<file path="src/rtl/out_channel_pkg.sv">
// Shared types and defaults for the interpreter's out-instruction path.
package out_channel_pkg;

   localparam int MEMORY_ELEMENT_WIDTH = 12;
   localparam int unsigned N_OUT       = 16;
   localparam int COUNT_WIDTH          = $clog2(N_OUT) + 1;

   typedef logic [MEMORY_ELEMENT_WIDTH-1:0] word_t;
   typedef logic [COUNT_WIDTH-1:0]          count_t;

endpackage

</file>
<file path="src/rtl/out_channel.sv">
// Buffered sink for the out instruction: circular FIFO with running word
// count, modular checksum and a sticky overflow flag for dropped words.
module out_channel
   import out_channel_pkg::*;
#(
   parameter int          MemoryElementWidth = MEMORY_ELEMENT_WIDTH,
   parameter int unsigned NOut               = N_OUT
) (
   input  logic                          clock,
   input  logic                          reset,
   input  logic                          in_valid,
   input  logic [MemoryElementWidth-1:0] in_data,
   output logic                          out_valid,
   output logic [MemoryElementWidth-1:0] out_data,
   input  logic                          out_ready,
   output logic [$clog2(NOut):0]         count,
   output logic                          overflow,
   output logic [MemoryElementWidth-1:0] checksum,
   output logic [31:0]                   words
);

   localparam int PW = $clog2(NOut);
   localparam int CW = PW + 1;
   localparam logic [CW-1:0] FULL = CW'(NOut);

   logic [MemoryElementWidth-1:0] mem [NOut];
   logic [PW-1:0]                 rd;
   logic [PW-1:0]                 wr;
   logic                          pop;
   logic                          push;
   logic                          drop;

   // Handshake decode; a pop frees a slot for a same-cycle push when full.
   always_comb begin
      out_valid = (count != '0);
      pop       = out_valid && out_ready;
      push      = in_valid && ((count < FULL) || pop);
      drop      = in_valid && (count == FULL) && !pop;
      out_data  = mem[rd];
   end

   // Storage, pointers, occupancy and accepted-word statistics.
   always_ff @(posedge clock) begin
      if (reset) begin
         for (int unsigned i = 0; i < NOut; i++) begin
            mem[i] <= '0;
         end
         rd       <= '0;
         wr       <= '0;
         count    <= '0;
         overflow <= 1'b0;
         checksum <= '0;
         words    <= '0;
      end else begin
         if (push) begin
            mem[wr]  <= in_data;
            wr       <= wr + PW'(1);
            checksum <= checksum + in_data;
            words    <= words + 32'd1;
         end
         if (pop) begin
            rd <= rd + PW'(1);
         end
         if (drop) begin
            overflow <= 1'b1;
         end
         count <= count + CW'(push) - CW'(pop);
      end
   end

endmodule

</file>
<file path="config.mk">
export PLATFORM = asap7
export DESIGN_NAME = out_channel
export DESIGN_NICKNAME = d
export VERILOG_FILES = /design/src/rtl/out_channel_pkg.sv /design/src/rtl/out_channel.sv
export SDC_FILE = /design/constraint.sdc
export NUM_CORES = 1
export LEC_CHECK = 0
export BUFFER_PORTS_ARGS = -buffer_cell BUFx2_ASAP7_75t_R
export CORE_UTILIZATION = 47
export CORNER = TC
export DETAILED_ROUTE_END_ITERATION = 12
export HOLD_SLACK_MARGIN = 3.0
export PLACE_DENSITY = 0.77
export SYNTH_ARGS = -nofsm -noshare
export SYNTH_HDL_FRONTEND = slang
export SYNTH_SLANG_ARGS = --single-unit
</file>
<file path="constraint.sdc">
# times in ps, capacitances in fF
create_clock -name clock -period 675 [get_ports clock]
set_clock_uncertainty 20 [all_clocks]
set_input_delay 67.5 -clock clock [delete_from_list [all_inputs] [get_ports clock]]
set_output_delay 67.5 -clock clock [all_outputs]
set_load 0.5 [all_outputs]
</file>
==> results of run 1 <==
sequential cells by signal, summed over array words and instances (netlist names), named ones only:
name / flops
checksum: 12
count: 5
mem: 192
overflow: 1
rd: 4
words: 32
wr: 4
critical path: stages, from the launching register on:
cell and delay (ps):
DFFHQNx3 72, BUFx6f 40, OA211x2 104, OR3x1 30, OA211x2 36, AO21x1 26
BUFx2 21
area by class of cell:
class | instances | share of cell area, %
sequential | 254 | 37.9
multi-input combinational | 899 | 48.2
clock buffer | 53 | 4.06
tap | 146 | 2.17
inverter | 168 | 3.76
timing repair buffer | 102 | 3.93
routing by layer:
layer	share of wire, %	track usage [%]
M2	39	22.0
M3	47	17.9
M4	12	2.96
M5	1.7	1.39
M6	0	0
M7	0	0
cell usage in the layout (no fill, tap or decap), drive strengths merged, types with 5 or more instances in the layout:
cell type,count
AND2,19
AND3,36
AO21,69
AO22,13
AO32,24
BUF,155
DFFHQN,254
FA,5
INV,168
MAJ,5
NAND2,99
NOR2,28
OA21,200
OA211,92
OAI21,169
OR2,29
OR3,56
OR4,10
OR5,7
XNOR2,19
final timing paths:
kind                            startpoint                         to  slack [ps]  depth (start not counted)
hold / removal                  in_data[9]    mem[0][9]$_SDFFCE_PN0P_           9                          2
hold reg to reg   mem[15][3]$_SDFFCE_PN0P_   mem[15][3]$_SDFFCE_PN0P_          46                          2
setup reg to reg  checksum[0]$_SDFFE_PP0P_  checksum[10]$_SDFFE_PP0P_         194                         15
setup / recovery                      flop                out_data[2]          75                          6
power by group:
group          leakage, uW  switching (uW)  internal, uW
registers           0.0561            16.0           473
clock network       0.0105             158           216
logic                0.130             127           115
total                0.197             301           804
through the flow:
step           setup slack, ps  cell area, um2  power, uW  utilization [%]  instances
2_1_floorplan              158             186        706                -       1463
3_3_place_gp               142             187        740             47.7       1556
6_report                  75.2             196       1110             50.0       1622
3_5_place_dp               137             187        742             47.7       1556
5_1_grt                   80.0             196       1140             50.0       1622
4_1_cts                    102             196       1110             49.9       1620
cells by family (layout without fill, tap and decap cells):
group                      after synthesis  in the layout  synth area share [%]
adders and majority gates               10             10                 0.901
and+or+nand+nor                        289            289                  13.9
buffers and inverters                  310            323                  9.52
xor gates and xnor gates                22             22                  1.90
AOI/OAI and AO/OA                      578            578                  34.0
DFF                                    254            254                  39.8
==> flow_summary.yaml, run 1 <==
sta:
  final-hold-violation-count: 0
  final-max-slew-violation-count: 0
  grt_setup_unrepaired: "false"
  final_min_period_over_clock_period_pct: 88.9
  tightest_slew_ps: 283
  fin_tns_setup_ps: 0
  hold_ws_ps: 9.14
  max_freq_mhz: 1670
  final-setup-viol-count: 0
  maxSlewHeadroom_pct: 11.6
  layout_min_cycle_time_ps: 600
job:
  maxCapViolCount: 0
die:
  start_util_pct: 47.5
  dieArea_um2: 480
  fp.dieW_um: 21.9
  fp.dieH_um: 21.9
  fp.coreArea_um2: 392
  ioPinCount: 79
  rows: 73
clocking:
  cts_buffers: 30
  cts_hold_buffers: 11
  clock_sinks: 254
  clock_latency_ps: 103
  clockRootBuffer: "BUFx4"
  cts_resized: 0
  htree_num_levels: 1
  clk_pin_slew_ps: 16
  cts_buffer_depth: 3
  cts_setup_buffers: 0
  cts_tree: "done"
drt:
  wl_m3_um: 1740
  dr_wl_m4_um: 430
  wirelength_um: 3670
  initialDrtViolationCount: 333
  viasPerCell: 7.92
  vias: 12848
  wire_per_inst_um: 2.26
  wl_m2_um: 1440
  dr.pass1.iters: 4
  remaining_drc_errors: 0
  antenna_left: 0
yosys:
  synth-seq-cells: 254
  syn_area_um2: 186
  syn-num-nets: 1484
  synthTopCellsByArea: "DFFHQNx1 (40%), OA21x2 (11%), OAI21x1 (11%)"
  synth_ff_type: "DFFHQNx1"
  synth_largest_area_cell: "DFFHQNx1"
  ys_async_sr_fraction_pct: 0
  yosys_warnings: 1
  avgSynthCellArea_um2: 0.127
  synth_common_cells: "DFFHQNx1 (254), OA21x2 (200), OAI21x1 (169)"
  synthMostInstantiatedCell: "DFFHQNx1"
  synth.top_cell.area_share_pct: 39.8
  syn_inst: 1463
  synth_seq_area_share_pct: 39.8
  ys_types: 33
hold_path:
  hold_path.class: "primary input to flop"
worst_setup_path:
  end_kind: "primary output"
  cp_max_fo: 105
  cp.required_ps: 588
  critPathArrivalTime_ps: 512
  crit_type: "flop to primary output"
  start_kind: "flop"
place:
  post-dp-hpwl_um: 2360
  port_buffers: 78
  routabilityCongestion: 0.566
finish:
  diodes: 0
  seqCellArea_um2: 74.1
  drive_above_1_share_pct: 35.7
  nFillCells: 1836
  finalNetCount: 1476
  multi_input_comb_area_um2: 94.4
  area_delta_synth_final_pct: 5.15
power_and_ir_drop:
  leakagePower_uw: 0.197
  p_per_area_nw_per_um2: 5650
  max-vdd-ir-drop_mv: 2.04
outcome:
  status: "completed"
grt:
  grt_util_all_layers_pct: 9.08
  first_global_vias: 11270
  gr-total-overflow: 0
  grt_max_degree: 106
  grt_pass1_wl_um: 5750
(Power assumes the default switching activity.)
==> run 2, diff against run 1 <==
BUFFER_PORTS_ARGS = -buffer_cell BUFx4_ASAP7_75t_R   (was -buffer_cell BUFx2_ASAP7_75t_R)
==> run 2 against run 1 <==
First-iteration DRC count is 18% lower; wire length is 2.0% higher; setup slack better by 9.8 ps; die area stayed put; critical endpoint is now out_data[4]; largest cell class unchanged; largest power group unchanged.
==> flow_summary.yaml, run 2 (synthesized netlist as in run 1, its figures left out) <==
outcome:
  status: "completed"
drt:
  remaining_drc_errors: 0
  wl_m2_um: 1480
  dr_wl_m4_um: 433
  dr.pass1.iters: 4
  viasPerCell: 7.92
  wire_per_inst_um: 2.32
  vias: 12803
  initialDrtViolationCount: 272
  wl_m3_um: 1770
  wirelength_um: 3750
  antenna_left: 0
grt:
  first_global_vias: 11341
  grt_pass1_wl_um: 5850
  grt_max_degree: 106
  gr-total-overflow: 0
  grt_util_all_layers_pct: 9.27
worst_setup_path:
  rrSetupSlack_ps: 196
  crit_family: "compound AO/OA/AOI/OAI gates"
  crit_chain: "INVx1 > OA211x2 > OR3x1 > OA211x2 > AO21x1 > BUFx4"
  max_stage_delay_ps: 112
  end_kind: "primary output"
  critPathArrivalTime_ps: 502
  cp_max_fo: 36
  cp_slowest_cell: "DFFHQNx3"
  cp.required_ps: 588
  crit_end: "out_data[4]"
  worstRegToRegCells: 15
  crit_type: "flop to primary output"
  worst-path-buf-inv: 2
  start_kind: "flop"
  reg2reg_to: "checksum[10]$_SDFFE_PP0P_"
  crit_cells: 6
  crit_top_cell: "OA211x2"
  timing.rr.start: "checksum[0]$_SDFFE_PP0P_"
sta:
  hold_ws_ps: 9.93
  layout_min_cycle_time_ps: 590
  final-setup-viol-count: 0
  final-max-slew-violation-count: 0
  final_min_period_over_clock_period_pct: 87.4
  max_freq_mhz: 1700
  final-hold-violation-count: 0
  fin_tns_setup_ps: 0
  grt_setup_unrepaired: "false"
  maxSlewHeadroom_pct: 15.4
  tightest_slew_ps: 271
die:
  rows: 73
  fp.coreArea_um2: 392
  ioPinCount: 79
  dieArea_um2: 480
  start_util_pct: 47.5
  fp.dieH_um: 21.9
  fp.dieW_um: 21.9
place:
  port_buffers: 78
  routabilityCongestion: 0.564
  placed_area_um2: 189
  post-dp-hpwl_um: 2340
job:
  maxCapViolCount: 0
power_and_ir_drop:
  p_per_area_nw_per_um2: 5520
  total_power_uw: 1090
  leakagePower_uw: 0.201
  max-vdd-ir-drop_mv: 2.58
clocking:
  cts_buffers: 30
  clockRootBuffer: "BUFx4"
  clock_sinks: 254
  cts_tree: "done"
  cts_buffer_depth: 3
  clock_latency_ps: 102
  cts_resized: 0
  clk_pin_slew_ps: 16
  htree_num_levels: 1
hold_path:
  hold_depth: 2
  hold_path.class: "primary input to flop"
finish:
  largest_reg_flops: 192
  diodes: 0
  final_common_cell: "DFFHQNx1"
  layout_common_cells: "DFFHQNx1 (252), OA21x2 (200), OAI21x1 (169)"
  drive_above_1_share_pct: 35.5
  area_delta_synth_final_pct: 5.87
  finalNetCount: 1475
  fin_area_um2: 197
  top_regs: "mem (192), words (32), checksum (12)"
  top_register: "mem"
run 2: cell count changes in the layout (fill, tap and decap cells not counted):
cell    before  now
BUFx4        3   80
BUFx2       96   25
BUFx4f      11    4
BUFx3       10    6
BUFx10       5    3
BUFx6f       1    2
INVx3        0    1
run 2: worst min-delay path by stage:
stage | start | endpoint
2_1_floorplan | mem[15][1]$_SDFFCE_PN0P_ | mem[15][1]$_SDFFCE_PN0P_
3_3_place_gp | mem[15][8]$_SDFFCE_PN0P_ | mem[15][8]$_SDFFCE_PN0P_
3_5_place_dp | mem[15][9]$_SDFFCE_PN0P_ | mem[15][9]$_SDFFCE_PN0P_
4_1_cts | in_data[1] | mem[15][1]$_SDFFCE_PN0P_
5_1_grt | in_data[1] | mem[15][1]$_SDFFCE_PN0P_
6_report | reset | count[4]$_SDFF_PP0_
run 2: final cells by class:
class                           instances  area (um2)
Multi-Input combinational cell        899        94.4
Fill cell                            1832         195
Inverter                              168        7.36
Tap cell                              146        4.26
Clock inverter                          1      0.0729
Sequential cell                       254        74.1
Clock buffer                           48        7.01
Timing Repair Buffer                  101        9.89
run 2: routing by layer:
metal	global-route usage, %	vias to the layer above	part of all wire (%)
M5	1.30	0	1.6
M1	-	4954	-
M6	0	0	0
M2	22.7	7059	39
M7	0	-	0
M3	18.3	730	47
M4	2.81	60	12
run 2: power breakdown:
group	switching [uW]	internal (uW)	leakage [uW]
Combinational	127	124	0.136
Clock	155	191	0.00927
Sequential	17.1	473	0.0561
run 2: stage by stage:
step           std cells  utilization, %  worst slack, ps
2_1_floorplan       1463               -              158
3_3_place_gp        1553            48.2              156
3_5_place_dp        1553            48.2              152
4_1_cts             1616            50.3             84.2
5_1_grt             1617            50.3             66.8
6_report            1617            50.3             85.1
run 2: what timing repair did:
item / CTS / global route
hold buffers: 14 / 1
endpoints found under the hold margin: 195 / 1
setup buffers: 0 / 0
==> run 3, diff against run 2 <==
CORE_UTILIZATION = 52   (was 47)
PLACE_DENSITY = 0.83   (was 0.77)
==> run 3 against run 2 <==
The run now ends with slew limit unresolved; die area shrank 8.8%; wire length shrank 2.8%; clock-buffer cell count shrank 4; sequential share of layout area grew 0.23 points; sequential power is essentially flat; highest routed layer unchanged.
==> flow_summary.yaml, run 3 (synthesized netlist as in run 1, its figures left out) <==
outcome:
  status: "finished with violations"
  failed_checks: "slew limit"
finish:
  final_common_cell: "DFFHQNx1"
  diodes: 0
  top_regs: "mem (192), words (32), checksum (12)"
  drive_above_1_share_pct: 35.2
  finalNetCount: 1472
  area_delta_synth_final_pct: 5.22
  largest_reg_flops: 192
  layout_common_cells: "DFFHQNx1 (252), OA21x2 (200), OAI21x1 (169)"
  top_register: "mem"
power_and_ir_drop:
  max-vdd-ir-drop_mv: 1.97
  leakagePower_uw: 0.200
  p_per_area_nw_per_um2: 5390
sta:
  max_freq_mhz: 1620
  final_min_period_over_clock_period_pct: 91.3
  layout_min_cycle_time_ps: 616
  hold_ws_ps: 13.2
  layout_setup_ws_ps: 58.9
  maxSlewHeadroom_pct: -3.65
  final-setup-viol-count: 0
  tightest_slew_ps: 332
  final-max-slew-violation-count: 23
  grt_setup_unrepaired: "false"
  fin_tns_setup_ps: 0
  final-hold-violation-count: 0
drt:
  wl_m3_um: 1760
  viasPerCell: 8.00
  remaining_drc_errors: 0
  wirelength_um: 3640
  dr_wl_m4_um: 428
  wire_per_inst_um: 2.27
  wl_m2_um: 1390
  dr.pass1.iters: 4
  vias: 12810
  initialDrtViolationCount: 410
  antenna_left: 0
worst_setup_path:
  end_kind: "primary output"
  cp.required_ps: 588
  critPathArrivalTime_ps: 529
  crit_type: "flop to primary output"
  start_kind: "flop"
  cp_max_fo: 29
grt:
  grt_util_all_layers_pct: 9.96
  grt_max_degree: 136
  first_global_vias: 11331
  gr-total-overflow: 0
  grt_pass1_wl_um: 5750
die:
  fp.dieW_um: 20.9
  ioPinCount: 79
  dieArea_um2: 438
  fp.dieH_um: 20.9
  rows: 69
  fp.coreArea_um2: 351
  start_util_pct: 53.0
clocking:
  clock_latency_ps: 100
  cts_resized: 0
  htree_num_levels: 1
  cts_hold_buffers: 14
  clockRootBuffer: "BUFx4"
  cts_setup_buffers: 0
  clk_pin_slew_ps: 16
  cts_buffers: 29
  cts_buffer_depth: 3
  clock_sinks: 254
  cts_tree: "done"
place:
  routabilityCongestion: 0.558
  post-dp-hpwl_um: 2320
  port_buffers: 78
  pre_cts_ws_ps: 149
job:
  maxCapViolCount: 0
hold_path:
  hold_path.class: "primary input to flop"
## run 3: worst paths after layout
check	from	end	slack [ps]	cells past startpoint
setup reg to reg	checksum[0]$_SDFFE_PP0P_	checksum[10]$_SDFFE_PP0P_	197	15
hold / removal	in_data[1]	mem[9][1]$_SDFFCE_PN0P_	13	3
setup / recovery	flop	out_data[5]	59	6
hold reg to reg	rd[0]$_SDFFE_PP0P_	flop	44	2
## run 3: per-layer routing
metal	GRT usage (%)	part of all wire, %	vias to the layer above
M7	0	0	-
M6	0	0	0
M5	1.44	1.8	0
M4	2.62	12	65
M3	19.8	48	746
M2	24.6	38	7054
M1	-	-	4945
## run 3: critical path, stage by stage (launching register included)
cell and delay, ps:
DFFHQNx3 104, INVx1 100, OA211x2 85, OR3x1 30
OA211x2 37, AO21x1 26, BUFx4 27
## run 3: cell type report
cell class | count | area (um2)
tap | 138 | 4.02
inverter | 168 | 7.36
fill | 1677 | 155
multi-input combinational | 899 | 94.4
sequential | 254 | 74.1
timing repair buffer | 99 | 9.84
clock buffer | 44 | 6.17
## run 3: stage by stage
stage / instance area, um2 / power, uW / util [%] / std cells
after CTS: 196 / 1050 / 55.8 / 1602
final: 196 / 1060 / 55.8 / 1602
after global placement: 189 / 749 / 53.8 / 1544
after floorplan: 186 / 706 / - / 1463
after global routing: 196 / 1080 / 55.8 / 1602
after detailed placement: 189 / 751 / 53.8 / 1544
## run 3: power by group
part	switching [uW]	internal [uW]	leakage, uW
combinational	124	125	0.136
clock	149	166	0.00796
sequential	18.2	473	0.0561
total	292	764	0.200
